### config.mk
export PLATFORM = asap7
export DESIGN_NAME = ex_stage
export DESIGN_NICKNAME = d
export VERILOG_FILES = /design/src/rtl/ex_stage.sv
export SDC_FILE = /design/constraint.sdc
export NUM_CORES = 1
export LEC_CHECK = 0
export CAP_MARGIN = 20
export CORE_ASPECT_RATIO = 0.9
export CORE_MARGIN = 3
export CORE_UTILIZATION = 30
export CORNER = BC
export DETAILED_ROUTE_END_ITERATION = 8
export DONT_BUFFER_PORTS = 1
export PLACE_DENSITY = 0.53
export SYNTH_ARGS = -nofsm -noshare
export SYNTH_HDL_FRONTEND = slang
export SYNTH_SLANG_ARGS = --single-unit
### constraint.sdc
# times in ps, capacitances in fF
create_clock -name clock -period 340 [get_ports clock]
set_input_delay 51 -clock clock [delete_from_list [all_inputs] [get_ports clock]]
set_output_delay 51 -clock clock [all_outputs]
set_load 0.5 [all_outputs]
### src/rtl/ex_stage.sv
// rtl/ex_stage.sv - Execute stage: accumulator, ALU, iterative multiplier, EX/MEM register
// The multiplier runs one shift-add step per cycle and holds stall high until the last step.
module ex_stage #(
  parameter int WIDTH      = 8,
  parameter int MUL_CYCLES = 8
) (
  input  logic             clock,
  input  logic             reset,
  input  logic             flush,
  input  logic             valid_in,
  input  logic [2:0]       alu_op,
  input  logic             ac_we,
  input  logic [WIDTH-1:0] RegVal_in,
  input  logic [WIDTH-1:0] PC_in,
  input  logic             Wr_in,
  input  logic             Wm_in,
  input  logic             Rm_in,
  input  logic             Neq_in,
  input  logic             J_in,
  input  logic             JC_in,
  output logic             stall,
  output logic             valid_out,
  output logic [WIDTH-1:0] acOutValue,
  output logic             zeroOut,
  output logic [WIDTH-1:0] RegVal,
  output logic [WIDTH-1:0] PC,
  output logic             Wr,
  output logic             Wm,
  output logic             Rm,
  output logic             Neq,
  output logic             J,
  output logic             JC
);

  localparam int CW = (MUL_CYCLES > 1) ? $clog2(MUL_CYCLES) : 1;
  localparam logic [CW-1:0] LAST = CW'(MUL_CYCLES - 1);

  localparam logic [2:0] OP_NOP = 3'b000;
  localparam logic [2:0] OP_ADD = 3'b001;
  localparam logic [2:0] OP_SUB = 3'b010;
  localparam logic [2:0] OP_AND = 3'b011;
  localparam logic [2:0] OP_OR  = 3'b100;
  localparam logic [2:0] OP_LDI = 3'b101;
  localparam logic [2:0] OP_MUL = 3'b110;
  localparam logic [2:0] OP_SHL = 3'b111;

  typedef enum logic {IDLE, MUL} state_t;

  state_t           state;
  logic [CW-1:0]    count;
  logic [WIDTH-1:0] ac;
  logic [WIDTH-1:0] mcand;
  logic [WIDTH-1:0] mplier;
  logic [WIDTH-1:0] product;
  logic [WIDTH-1:0] sh_pc;
  logic             sh_ac_we;
  logic [5:0]       sh_ctrl;
  logic [5:0]       ctrl;
  logic [5:0]       ctrl_in;
  logic [WIDTH-1:0] result;
  logic [WIDTH-1:0] next_product;

  assign ctrl_in = {Wr_in, Wm_in, Rm_in, Neq_in, J_in, JC_in};
  assign {Wr, Wm, Rm, Neq, J, JC} = ctrl;
  assign stall = (state == MUL);

  always_comb begin
    result = ac;
    case (alu_op)
      OP_NOP:  result = ac;
      OP_ADD:  result = ac + RegVal_in;
      OP_SUB:  result = ac - RegVal_in;
      OP_AND:  result = ac & RegVal_in;
      OP_OR:   result = ac | RegVal_in;
      OP_LDI:  result = RegVal_in;
      OP_SHL:  result = {ac[WIDTH-2:0], 1'b0};
      default: result = ac;
    endcase
  end

  always_comb begin
    next_product = product;
    if (mplier[count]) next_product = product + (mcand << count);
  end

  always_ff @(posedge clock) begin
    if (reset) begin
      state      <= IDLE;
      count      <= '0;
      ac         <= '0;
      mcand      <= '0;
      mplier     <= '0;
      product    <= '0;
      sh_pc      <= '0;
      sh_ac_we   <= 1'b0;
      sh_ctrl    <= '0;
      valid_out  <= 1'b0;
      acOutValue <= '0;
      zeroOut    <= 1'b0;
      RegVal     <= '0;
      PC         <= '0;
      ctrl       <= '0;
    end else if (flush) begin
      state     <= IDLE;
      count     <= '0;
      valid_out <= 1'b0;
      ctrl      <= '0;
    end else begin
      case (state)
        IDLE: begin
          if (valid_in && alu_op == OP_MUL) begin
            state     <= MUL;
            count     <= '0;
            mcand     <= ac;
            mplier    <= RegVal_in;
            product   <= '0;
            sh_pc     <= PC_in;
            sh_ac_we  <= ac_we;
            sh_ctrl   <= ctrl_in;
            valid_out <= 1'b0;
            ctrl      <= '0;
          end else if (valid_in) begin
            valid_out  <= 1'b1;
            acOutValue <= result;
            zeroOut    <= (result == '0);
            RegVal     <= RegVal_in;
            PC         <= PC_in;
            ctrl       <= ctrl_in;
            if (ac_we) ac <= result;
          end else begin
            valid_out <= 1'b0;
            ctrl      <= '0;
          end
        end
        MUL: begin
          product <= next_product;
          count   <= count + 1'b1;
          if (count == LAST) begin
            state      <= IDLE;
            valid_out  <= 1'b1;
            acOutValue <= next_product;
            zeroOut    <= (next_product == '0);
            RegVal     <= mplier;
            PC         <= sh_pc;
            ctrl       <= sh_ctrl;
            if (sh_ac_we) ac <= next_product;
          end else begin
            valid_out <= 1'b0;
            ctrl      <= '0;
          end
        end
        default: state <= IDLE;
      endcase
    end
  end

endmodule

### asap7_excerpts/config.mk
# Some lines of asap7/config.mk
# The design's config.mk overrides what is set with ?=.
export DONT_USE_CELLS          = *x1p*_ASAP7* *xp*_ASAP7*
export DONT_USE_CELLS          += SDF* ICG*
export IO_PLACER_H             ?= M4
export IO_PLACER_V             ?= M5
export MIN_ROUTING_LAYER       ?= M2
export MIN_CLK_ROUTING_LAYER   ?= M4
export MAX_ROUTING_LAYER       ?= M7
### asap7_excerpts/tech.lef
# Some lines of asap7/lef/asap7_tech_1x_201209.lef
LAYER M1
  TYPE ROUTING ;
  DIRECTION VERTICAL ;
  PITCH 0.036 ;
  WIDTH 0.018 ;
END M1
LAYER M2
  TYPE ROUTING ;
  DIRECTION HORIZONTAL ;
  WIDTH 0.018 ;
  PITCH 0.045 0.036 ;
END M2
LAYER M3
  TYPE ROUTING ;
  DIRECTION VERTICAL ;
  PITCH 0.036 ;
  WIDTH 0.018 ;
END M3
LAYER M4
  TYPE ROUTING ;
  DIRECTION HORIZONTAL ;
  PITCH 0.048 ;
  WIDTH 0.024 ;
END M4
LAYER M5
  TYPE ROUTING ;
  DIRECTION VERTICAL ;
  PITCH 0.048 ;
  WIDTH 0.024 ;
END M5
LAYER M6
  TYPE ROUTING ;
  DIRECTION HORIZONTAL ;
  PITCH 0.064 ;
  WIDTH 0.032 ;
END M6
LAYER M7
  TYPE ROUTING ;
  DIRECTION VERTICAL ;
  PITCH 0.064 ;
  WIDTH 0.032 ;
  TYPE ROUTING ;
  DIRECTION VERTICAL ;
END M7
# Some lines of asap7/lef/asap7sc7p5t_28_R_1x_220121a.lef
SITE asap7sc7p5t
  CLASS CORE ;
  SIZE 0.054 BY 0.270 ;
END asap7sc7p5t
### asap7_excerpts/setRC.tcl
# Some lines of asap7/setRC.tcl
# Resistance in kohm and capacitance in fF, per um of wire. Final timing uses extracted values instead.
set_layer_rc -layer M2 -resistance 4.62311E-02 -capacitance 1.84542E-01
set_layer_rc -layer M3 -resistance 3.63251E-02 -capacitance 1.53955E-01
set_layer_rc -layer M4 -resistance 2.03083E-02 -capacitance 1.89434E-01
set_layer_rc -layer M5 -resistance 1.93005E-02 -capacitance 1.71593E-01
set_layer_rc -layer M6 -resistance 1.18619E-02 -capacitance 1.76146E-01
set_layer_rc -layer M7 -resistance 1.25311E-02 -capacitance 1.47030E-01
set_wire_rc -signal -resistance 3.23151E-02 -capacitance 1.73323E-01
set_wire_rc -clock -resistance 5.13971E-02 -capacitance 1.44549E-01
### asap7_excerpts/cells.lib
/* An excerpt, not the whole library; the values are those that the flow read. It holds, for a
   selection of cell families, the type with the most instances after synthesis (run 1). Some cells
   of the worst setup path after layout (run 1) are included. Some of that path's arcs have their
   delay table, with only the index points near the path's slews and loads. Where several tables fit
   an arc's edges, the slowest sets its delay; tables that set no delay on this path are left out.
   All files have the units and conditions of the first. Other cells, attributes and tables are
   omitted. */
/* asap7/lib/NLDM/asap7sc7p5t_INVBUF_RVT_FF_nldm_220122.lib.gz */
library (asap7sc7p5t_INVBUF_RVT_FF_nldm_211120) {
  delay_model : table_lookup;
  capacitive_load_unit (1,ff);
  leakage_power_unit : "1pW";
  time_unit : "1ps";
  voltage_unit : "1V";
  nom_temperature : 0;
  nom_voltage : 0.77;
  operating_conditions (PVT_0P77V_0C) {
    process : 1;
    temperature : 0;
    voltage : 0.77;
  }
  lu_table_template (delay_template_7x7_x1) {
    variable_1 : input_net_transition;
    variable_2 : total_output_net_capacitance;
  }
  cell (BUFx2_ASAP7_75t_R) {
    area : 0.0729;
    leakage_power () {
      value : 86.9786;
    }
    pin (Y) {
      direction : output;
      function : "A";
    }
    pin (A) {
      direction : input;
      capacitance : 0.577042;
    }
  }
  cell (BUFx3_ASAP7_75t_R) {
    area : 0.08748;
    pin (Y) {
      direction : output;
      function : "A";
      timing () {
        related_pin : "A";
        timing_sense : positive_unate;
        timing_type : combinational;
        cell_fall (delay_template_7x7_x1) {
          index_1 ("20, 40");
          index_2 ("1.44, 2.88, 5.76");
          values ( \
            "16.8735, 18.4813, 21.196", \
            "21.4569, 23.1935, 26.0286" \
          );
        }
      }
    }
    pin (A) {
      direction : input;
      capacitance : 0.693513;
    }
  }
  cell (INVx1_ASAP7_75t_R) {
    area : 0.04374;
    leakage_power () {
      value : 32.6162;
    }
    pin (Y) {
      direction : output;
      function : "!A";
    }
    pin (A) {
      direction : input;
      capacitance : 0.683716;
    }
  }
}
/* asap7/lib/NLDM/asap7sc7p5t_OA_RVT_FF_nldm_211120.lib.gz */
library (asap7sc7p5t_OA_RVT_FF_nldm_211120) {
  cell (OA211x2_ASAP7_75t_R) {
    area : 0.11664;
    leakage_power () {
      value : 109.87;
    }
    pin (Y) {
      direction : output;
      function : "(A1 * B * C) + (A2 * B * C)";
    }
    pin (A1) {
      direction : input;
      capacitance : 0.541166;
    }
    pin (A2) {
      direction : input;
      capacitance : 0.570419;
    }
    pin (B) {
      direction : input;
      capacitance : 0.437017;
    }
    pin (C) {
      direction : input;
      capacitance : 0.447261;
    }
  }
}
/* asap7/lib/NLDM/asap7sc7p5t_SIMPLE_RVT_FF_nldm_211120.lib.gz */
library (asap7sc7p5t_SIMPLE_RVT_FF_nldm_250407) {
  lu_table_template (delay_template_7x7) {
    variable_1 : input_net_transition;
    variable_2 : total_output_net_capacitance;
  }
  cell (AND2x2_ASAP7_75t_R) {
    area : 0.08748;
    pin (Y) {
      direction : output;
      function : "(A * B)";
      timing () {
        related_pin : "B";
        timing_sense : positive_unate;
        timing_type : combinational;
        cell_rise (delay_template_7x7) {
          index_1 ("5, 10");
          index_2 ("1.44, 2.88");
          values ( \
            "14.5526, 17.064", \
            "16.0074, 18.5079" \
          );
        }
      }
    }
    pin (A) {
      direction : input;
      capacitance : 0.565527;
    }
    pin (B) {
      direction : input;
      capacitance : 0.577011;
    }
  }
  cell (FAx1_ASAP7_75t_R) {
    area : 0.20412;
    pin (CON) {
      direction : output;
      function : "(!A * !B) + (!A * !CI) + (!B * !CI)";
      timing () {
        related_pin : "CI";
        timing_sense : negative_unate;
        timing_type : combinational;
        when : "(!A * B)";
        cell_rise (delay_template_7x7) {
          index_1 ("10, 20");
          index_2 ("0.72, 1.44");
          values ( \
            "14.9002, 18.8075", \
            "17.9819, 21.8717" \
          );
        }
      }
    }
    pin (SN) {
      direction : output;
      function : "(A * B * !CI) + (A * !B * CI) + (!A * B * CI) + (!A * !B * !CI)";
    }
    pin (A) {
      direction : input;
      capacitance : 2.04328;
    }
    pin (B) {
      direction : input;
      capacitance : 2.24198;
    }
    pin (CI) {
      direction : input;
      capacitance : 1.65129;
    }
  }
  cell (NAND2x1_ASAP7_75t_R) {
    area : 0.08748;
    cell_leakage_power : 73.0228;
    leakage_power () {
      value : 73.0228;
    }
    pin (Y) {
      direction : output;
      function : "(!A) + (!B)";
    }
    pin (A) {
      direction : input;
      capacitance : 1.07898;
    }
    pin (B) {
      direction : input;
      capacitance : 1.08055;
    }
  }
  cell (OR2x2_ASAP7_75t_R) {
    area : 0.08748;
    pin (Y) {
      direction : output;
      function : "(A) + (B)";
      timing () {
        related_pin : "A";
        timing_sense : positive_unate;
        timing_type : combinational;
        cell_fall (delay_template_7x7) {
          index_1 ("10, 20");
          index_2 ("2.88, 5.76");
          values ( \
            "20.2612, 24.362", \
            "22.4971, 26.5933" \
          );
        }
      }
    }
    pin (A) {
      direction : input;
      capacitance : 0.574119;
    }
    pin (B) {
      direction : input;
      capacitance : 0.572042;
    }
  }
  cell (XNOR2x2_ASAP7_75t_R) {
    area : 0.16038;
    pin (Y) {
      direction : output;
      function : "(A * B) + (!A * !B)";
      timing () {
        related_pin : "B";
        timing_sense : non_unate;
        timing_type : combinational;
        cell_rise (delay_template_7x7) {
          index_1 ("5, 10");
          index_2 ("1.44, 2.88");
          values ( \
            "20.2804, 22.5535", \
            "21.748, 24.0141" \
          );
        }
      }
    }
    pin (A) {
      direction : input;
      capacitance : 1.08224;
    }
    pin (B) {
      direction : input;
      capacitance : 1.01434;
    }
  }
}
/* asap7/lib/NLDM/asap7sc7p5t_SEQ_RVT_FF_nldm_220123.lib */
library (asap7sc7p5t_SEQ_RVT_FF_nldm_220123) {
  cell (DFFHQNx1_ASAP7_75t_R) {
    area : 0.2916;
    leakage_power () {
      value : 150.698;
    }
    pin (QN) {
      direction : output;
      function : "IQN";
    }
    pin (CLK) {
      direction : input;
      capacitance : 0.52201;
    }
    pin (D) {
      direction : input;
      capacitance : 0.62135;
    }
    ff (IQN,IQNN) {
      clocked_on : "CLK";
      next_state : "!D";
    }
  }
}
# Word-level counts from Yosys, hierarchy flattened
# Index checks and enable logic that the tools add are counted.
# totals
register_bits	83
elab_cells	88
output_inout_bits	33
# op_classes
n_addsub	4
eq_ne	14
mux	41
bitwise	4
reduce_logical	8
magnitude_cmp	1
shift	1
# op_table
operator	n
2-to-1 mux 8 bit	16
case mux 8 bit (2 select lines)	5
case mux 8 bit (6 select lines)	1
2-to-1 mux 6 bit	3
adder 8 bit	2
logical NOT 8 bit	2
== test 3 bit (second input constant)	5
case mux 6 bit (2 select lines)	1
2-to-1 mux 1 bit	9
bitwise AND 8 bit	1
inequality test 2 bit (second input constant)	4
bitwise OR 8 bit	1
left shift 8 x 3 -> 8 bit	1
subtractor 8 bit	1
== test 3 x 2 -> 1 bit (second input constant)	2
case mux 1 bit (2 select lines)	3
case mux 3 bit (2 select lines)	1
AND reduction 6 bit	1
< comparator 3 x 4 -> 1 bit (second input constant)	1
inequality test 2 x 1 -> 1 bit (second input constant)	2
AND reduction 4 bit	1
adder 3 x 1 -> 3 bit (second input constant)	1
binary-select mux 1 bit (select 3 bit)	1
== test 3 x 1 -> 1 bit (second input constant)	1
6 further kinds	7

# Logic depth before layout (Yosys ltp)
# Gate-level depths: netlist (run 1).
# logic_depth
depth_word	6
depth_mapped	15

# Least setup slack after synthesis (run 1)
# Ideal clock, no wire load.
# synth_timing
kind	reg-to-reg
startpoint	reg count[0]
endpoint	reg zeroOut
stages_incl_launch_ff	16
required_time_ps	324.8
period_less_slack_ps	329.9
path_buffers	2
slack_ps	10.1
arrival_ps	314.7
cell_sequence	DFFHQNx1 -> BUFx6f -> INVx2 -> BUFx2 -> OR5x1 -> OAI21x1 -> MAJx2 -> MAJx2 -> AO21x1 -> FAx1 -> XOR2x2 -> AND2x2 -> XNOR2x2 -> AND4x1 -> OA21x2 -> OA31x2
# synth_via
elab_chain_len	6
# synth_lines
element	line_no	rtl
from (decl)	50	logic [CW-1:0] count;
from (signal assigned)	137	count <= count + 1'b1;
left shift 8 x 3 -> 8 bit / binary-select mux 1 bit (select 3 bit) (equally long branches)	83	if (mplier[count]) next_product = product + (mcand << count);
adder 8 bit / 2-to-1 mux 1 bit (equally long branches)	83	
2-to-1 mux 8 bit	83	
logical NOT 8 bit	142	zeroOut <= (next_product == '0);
2-to-1 mux 1 bit	138	if (count == LAST) begin
case mux 1 bit (2 select lines)	109	case (state)
to (signal assigned)	125	zeroOut <= (result == '0);
to (signal assigned)	142	
to (decl)	24	output logic zeroOut,
# Parallel ways exist; a longest one is shown, timed or not. The select of a mux whose other input is x is not followed.
# A chain may end at the register's enable or synchronous reset.

# Worst setup path in the final report (run 1)
# layout_timing
startpoint	reg count[1]
endpoint	reg zeroOut
# The elaborated chain is that of the path after synthesis.

# Use of the excerpt's cells after synthesis (run 1)
# synth_cells_by_type
cell	n	total_area_um2
DFFHQNx1	83	24.203
NAND2x1	83	7.261
OA211x2	78	9.098
INVx1	76	3.324
BUFx2	43	3.135
AND2x2	36	3.149
OR2x2	20	1.750
XNOR2x2	18	2.887
FAx1	3	0.612
BUFx3	2	0.175
other types (27)	232	28.664
total	674	84.258

# Cell delays on the worst setup path of the routed design (run 1)
# Loads are pin plus wire capacitance. Wire resistance can move a delay away from a plain table lookup.
# layout_path_start
kind	reg-to-reg
launch_clk_at_ps	50.0
# layout_path_arcs
cell	pins	edge_in_out	wire_delay_in_ps	in_slew_ps	output_load_fF	arc_delay_ps
DFFHQNx2	CLK->QN	rise->fall	0.0	21.7	6.97	56.8
BUFx3	A->Y	fall->fall	0.6	32.8	1.52	19.9
OA211x2	A1->Y	fall->fall	0.1	6.9	1.38	22.6
OR2x2	A->Y	fall->fall	0.1	10.9	3.24	20.9
MAJx2	B->Y	fall->fall	0.2	12.7	2.12	23.9
MAJx2	B->Y	fall->fall	0.2	11.0	1.95	23.1
AO21x1	A2->Y	fall->fall	0.1	10.3	2.03	18.6
FAx1	CI->CON	fall->rise	0.2	13.8	1.04	17.8
XOR2x2	A->Y	rise->rise	0.1	30.9	0.64	28.2
AND2x2	B->Y	rise->rise	0.0	7.0	1.07	14.5
XNOR2x2	B->Y	rise->rise	0.1	7.6	1.54	21.1
AND4x1	A->Y	rise->rise	0.2	9.4	0.97	21.0
OA21x2	B->Y	rise->rise	0.1	11.8	1.38	17.3
OA31x2	A3->Y	rise->rise	0.2	8.9	0.72	18.0
# layout_path_end
arrival_ps	375.8
required_time_ps	381.7
slack_ps	5.9

==> flow_metrics.tcl, run 1 <==
set metrics [dict create \
    dr_total_vias 6243 \
    rsz0062_at_grt "no" \
    fillers 1203 \
    postSynthAreaPerCell_um2 0.125 \
    fin_ws_ps 5.93 \
    wirelength_um 2150 \
    skew_ps 3.58 \
    hold_depth 1 \
    slowest_delay_ps 57 \
    finalCriticalPeriod_ps 334 \
    ios 63 \
    clock_latency_ps 50 \
    place.gp.congestion 0.581 \
    hp-start "Wm_in" \
    cts_buffers 9 \
    async_flop_share_pct 0 \
    hold_end "sh_ctrl[4]" \
    nets 695 \
    worst-path-max-fanout 7 \
    power_frac_clock_pct 34.9 \
    net-switching-power_mw 0.255 \
    cp-start-kind "flop" \
    drive_above_1_share_pct 38.7 \
    mostFrequentLayoutCells "83 x NAND2x1, 82 x DFFHQNx1, 78 x OA211x2, 75 x INVx1, 36 x AND2x2" \
    detail_route.first_pass.iterations 4 \
    fp-row-count 57 \
    final_common_cell "NAND2x1" \
    first_global_vias 5492 \
    cts.sinks 83 \
    dr_wl_m4_um 229 \
    ys_types 37 \
    areaGrowthSynthToFinish_pct 5.10 \
    grt_use_total_pct 4.87 \
    crit_start "count[1]" \
    synth_fp_nets 707 \
    critical-path-slowest-cell "DFFHQNx2" \
    ys_ff_latch 83 \
    regToRegSetupSlack_ps 6 \
    ir_drop_uv 3310 \
    core_area_um2 271 \
    initial_core_util_pct 31.1 \
    drt.antenna.violating_nets 0 \
    grt_max_degree 50 \
    wl_per_cell_um 2.76 \
    wl_m3_um 936 \
    internal_power_mw 0.628 \
    maxSlewHeadroom_pct 68.6 \
    powerDensity_mw_per_mm2 9970 \
    power.leakage_nw 58.4 \
    path_clk_slew_ps 22 \
    cts-htree-levels 3 \
    grt_pass1_wl_um 3220 \
    root_buffer "BUFx4" \
    m2_length_um 944 \
    pwr-share-seq_pct 45.1 \
    hpwl_um 1660 \
    ys.flop_type "DFFHQNx1" \
    viasPerCell 7.99 \
    yosys_warnings 1 \
    worst_pin_slew_ps 100 \
    tns_ps 0 \
    fmax_mhz 2990 \
    crit_top_cell "MAJx2" \
    cp.arrival_ps 376 \
    drc 0 \
    syn_area_um2 84.3 \
    r2r_cells 13 \
    antennaDiodeCount 0 \
    die_w_um 23.7 \
    drv_slew 0 \
    reg2reg_to "zeroOut" \
    drt_iter0_drc 147 \
    status "completed" \
    grt-ovfl-total 0 \
    die_area_um2 518 \
    portBuffers 0 \
    place_ws_ps 3.30 \
    worst-setup-path-type "reg -> reg" \
    rr_startpoint "count[1]" \
    period_share_pct 98.3 \
    cts_tree "done" \
    dieHeight_um 21.9 \
    syn_inst 674 \
    ys_seq_area_share_pct 28.7 \
    crit_path_end_kind "flop" \
    crit_chain "BUFx3, OA211x2, OR2x2, MAJx2, MAJx2, AO21x1, FAx1, XOR2x2, AND2x2, XNOR2x2, AND4x1, OA21x2, OA31x2" \
    cp.required_ps 382 \
    setup_viol 0 \
    combPwrFrac_pct 20.0 \
    p_sw_share_pct 28.9 \
    clock_path_buffers 2 \
    cap_violations 0 \
    hold_violations 0 \
    min_path_type "in -> reg" \
]
[kinds of logic after synthesis]
kind of cell | after synthesis | synth area share (%)
xor gates and xnor gates | 26 | 4.95
buffers and inverters | 126 | 8.55
DFF | 83 | 28.7
and+or+nand+nor | 210 | 22.8
AOI/OAI and AO/OA | 219 | 33.2
adders and majority gates | 10 | 1.82
[state kept, by name, indices dropped and copies added, names as in the netlist, 3 cells and up]
name	flops
sh_pc	8
RegVal	8
product	8
ac	8
sh_ctrl	6
mplier	8
ctrl	6
PC	8
acOutValue	8
mcand	8
count	3
[metrics by stage]
step | utilization (%) | std cells | area [um^2] | power [mW] | hold WS [ps]
finish | 32.7 | 781 | 88.6 | 0.883 | 7.79
global route | 32.7 | 781 | 88.6 | 0.905 | 3.80
CTS | 32.6 | 780 | 88.4 | 0.888 | 5.82
detailed placement | 31.8 | 763 | 86.0 | 0.587 | 40.1
global placement | 31.8 | 763 | 86.0 | 0.586 | 40.2
floorplan | - | 674 | 84.3 | 0.574 | 39.0
[what timing repair did]
| item | in CTS | in global routing |
|---|---|---|
| hold endpoints to repair | 22 | 0 |
| gates resized for setup | 0 | 3 |
| setup buffers | 0 | 1 |
| endpoints found under the setup margin | 0 | 4 |
| hold buffers | 1 | 0 |
[area by class of cell]
class / count / area, um^2 / area share (%)
clock buffer: 12 / 1.91 / 2.16
clock inverter: 4 / 0.423 / 0.477
inverter: 78 / 3.48 / 3.93
multi-input combinational: 465 / 52.9 / 59.7
sequential: 83 / 24.2 / 27.3
tap: 114 / 3.32 / 3.75
timing repair buffer: 25 / 2.35 / 2.65
[routing by layer]
metal / track usage, % / part of all wire, %
M2: 12.2 / 44
M3: 8.63 / 43
M4: 2.04 / 11
M5: 0.878 / 2.0
M6: 0 / 0
M7: 0 / 0
[power by group through the flow]
stage | sequential, mW | clock (mW) | combinational, mW
after CTS | 0.398 | 0.312 | 0.177
after global routing | 0.399 | 0.321 | 0.185
after detailed placement | 0.413 | 0 | 0.174
final | 0.398 | 0.308 | 0.177
after floorplan | 0.407 | 0 | 0.167
after global placement | 0.413 | 0 | 0.173
[worst max-delay path by stage]
stage          depth (start not counted)  slack [ps]      end
4_1_cts                               13           5  zeroOut
5_1_grt                               13         0.6  zeroOut
2_1_floorplan                         15          10  zeroOut
3_5_place_dp                          13           3  zeroOut
6_report                              13           6  zeroOut
3_3_place_gp                          13           7  zeroOut
[Yosys cell counts, drive strengths merged, types with 5 or more instances]
cell | n | area share, %
OA21 | 26 | 3.1
AOI21 | 9 | 1.2
INV | 78 | 4.1
XNOR2 | 18 | 3.4
NAND2 | 83 | 8.6
OAI21 | 11 | 1.5
OA211 | 78 | 11
AND2 | 37 | 3.9
AOI221 | 6 | 1.5
XOR2 | 8 | 1.5
OR3 | 16 | 1.7
OA31 | 7 | 1.8
OAI22 | 7 | 1.2
BUF | 48 | 4.4
MAJ | 7 | 1.1
AND3 | 14 | 1.5
AO211 | 6 | 1.7
AO21 | 34 | 3.5
AND4 | 9 | 1.1
NOR2 | 18 | 1.9
DFFHQN | 83 | 29
OR2 | 20 | 2.1
NOR3 | 5 | 0.95
AO32 | 5 | 0.69
AOI211 | 23 | 4.8
[worst max-delay path: cells and delay by family, from the launching register on]
family,cells,cell delay (ps)
adder cells (fa/ha/maj),3,65
flip-flops,1,57
AO/OA/AOI/OAI,4,76
XOR/XNOR,2,49
buffers and inverters,1,20
AND/OR/NAND/NOR,3,56
Note: power is estimated with default switching activity, not from simulation.
==> inputs of run 2 (changes only) <==
Settings changed: SETUP_SLACK_MARGIN set to 30.0.
==> run 2 against run 1 <==
  * Final area about the same
  * Fmax up 6.1%
  * Sequential cell count unchanged
  * Wire length down 0.70%
  * Clock skew up 0.72 ps
  * Core utilization about the same
  * Non-clock buffer count up 4
  * Die area unchanged
  * Via count down 1.7%
==> flow_metrics.tcl, run 2 (synthesized netlist as in run 1, its figures left out) <==
set metrics [dict create \
    status "completed" \
    setup_viol 0 \
    hold_slack_ps 6.54 \
    tns_ps 0 \
    hpwl_um 1650 \
    drc 0 \
    finalCriticalPeriod_ps 315 \
    antennaDiodeCount 0 \
    worst-setup-path-type "reg -> reg" \
    drv_slew 0 \
    min_path_type "in -> reg" \
    stdcell_area_um2 88.5 \
    areaGrowthSynthToFinish_pct 5.05 \
    busiest_layer "M2" \
    cts-htree-levels 3 \
    path_clk_slew_ps 22 \
    period_share_pct 92.6 \
    detail_route.first_pass.iterations 4 \
    die_w_um 23.7 \
    internal_power_mw 0.566 \
    dieHeight_um 21.9 \
    crit_path_end_kind "flop" \
    ios 63 \
    clock_path_buffers 2 \
    clock_latency_ps 50 \
    rsz0062_at_grt "yes" \
    grt_max_degree 50 \
    maxSlewHeadroom_pct 68.7 \
    m2_usage_pct 11.6 \
    regToRegSetupSlack_ps 25 \
    root_buffer "BUFx4" \
    grt_pass1_wl_um 3170 \
    net-switching-power_mw 0.254 \
    grtUsagem4_pct 2.13 \
    place.gp.congestion 0.566 \
    final_common_cell "NAND2x1" \
    power.leakage_nw 58.5 \
    dr_total_vias 6139 \
    mostFrequentLayoutCells "83 x NAND2x1, 82 x DFFHQNx1, 78 x OA211x2, 74 x INVx1, 35 x AND2x2" \
    use_m3_pct 8.82 \
    drt_iter0_drc 204 \
    grt_use_total_pct 4.83 \
    worst_pin_slew_ps 100 \
    powerDensity_mw_per_mm2 9270 \
    cp.required_ps 383 \
    ir_drop_uv 2430 \
    place_ws_ps 12.1 \
    fin_ws_ps 25.0 \
    cp.arrival_ps 358 \
    cap_violations 0 \
    grt-ovfl-total 0 \
    cts.sinks 83 \
    drt.antenna.violating_nets 0 \
    fp-row-count 57 \
    fmax_mhz 3170 \
    pwr-share-seq_pct 48.5 \
    hold_violations 0 \
    skew_ps 4.30 \
    p_sw_share_pct 31.0 \
    viasPerCell 7.82 \
    die_area_um2 518 \
    cts_buffers 9 \
    postLayoutCoreUtil_pct 32.7 \
    power_frac_clock_pct 30.0 \
    postPlaceCellArea_um2 86.1 \
    cp-start-kind "flop" \
    first_global_vias 5512 \
    portBuffers 0 \
    wl_per_cell_um 2.72 \
    core_area_um2 271 \
    initial_core_util_pct 31.1 \
    combPwrFrac_pct 21.5 \
    nets 699 \
    drive_above_1_share_pct 39.2 \
    fillers 1249 \
    cts_tree "done" \
    wirelength_um 2140 \
    worst-path-max-fanout 5 \
]
## run 2: cell types whose count changed in the layout (fill, tap and decap cells not counted), sizes merged
cell  previous run  this run
INV             82        84
BUF             37        39
## run 2: final cells by class
class	count	area (um^2)	area share [%]
sequential	83	24.2	27.4
clock buffer	10	1.15	1.30
clock inverter	6	0.583	0.659
inverter	78	3.54	4.00
timing repair buffer	29	2.78	3.15
multi-input combinational	465	52.9	59.8
tap	114	3.32	3.76
## run 2: stage by stage
| stage | power, mW | cells |
|---|---|---|
| after floorplan | 0.574 | 674 |
| after global placement | 0.586 | 763 |
| after detailed placement | 0.587 | 763 |
| after CTS | 0.826 | 784 |
| after global routing | 0.843 | 785 |
| final | 0.821 | 785 |
## run 2: worst max-delay path: stages (launching register included)
cell	delay (ps)
DFFHQNx1	47
BUFx3	21
OA211x2	23
OR2x2	19
MAJx2	22
MAJx2	20
AO21x1	18
FAx1	17
XOR2x2	29
AND2x4	14
XNOR2x2	21
AND4x1	20
OA21x2	17
OA31x2	18
## run 2: power by group through the flow
| stage | logic, mW | clock network (mW) | registers (mW) |
|---|---|---|---|
| finish | 0.177 | 0.246 | 0.398 |
| global route | 0.185 | 0.259 | 0.399 |
| CTS | 0.178 | 0.250 | 0.398 |
| detailed placement | 0.174 | 0 | 0.413 |
| global placement | 0.173 | 0 | 0.413 |
| floorplan | 0.167 | 0 | 0.407 |
## run 2: final timing paths
path	start	endpoint	cells past startpoint
hold reg to reg	PC[4]	PC[4]	1
setup / recovery	count[1]	zeroOut	13
hold / removal	PC_in[4]	sh_pc[4]	1
setup reg to reg	count[1]	zeroOut	13
## run 2: routing by layer
layer  vias to the layer above  share of wire (%)  wire length [um]
M7                           -                  0                 0
M6                           0                  0                 0
M5                           2                2.3                49
M4                          37                 10               219
M3                         347                 44               943
M2                        3419                 43               926
M1                        2334                  -                 -
## run 2: repair_timing
item / 4_1_cts / 5_1_grt
hold buffers: 1 / 0
pin swaps: 8 / 3
setup buffers: 4 / 1
endpoints found under the hold margin: 22 / 0
endpoints found under the setup margin: 6 / 6
gates resized for setup: 6 / 1
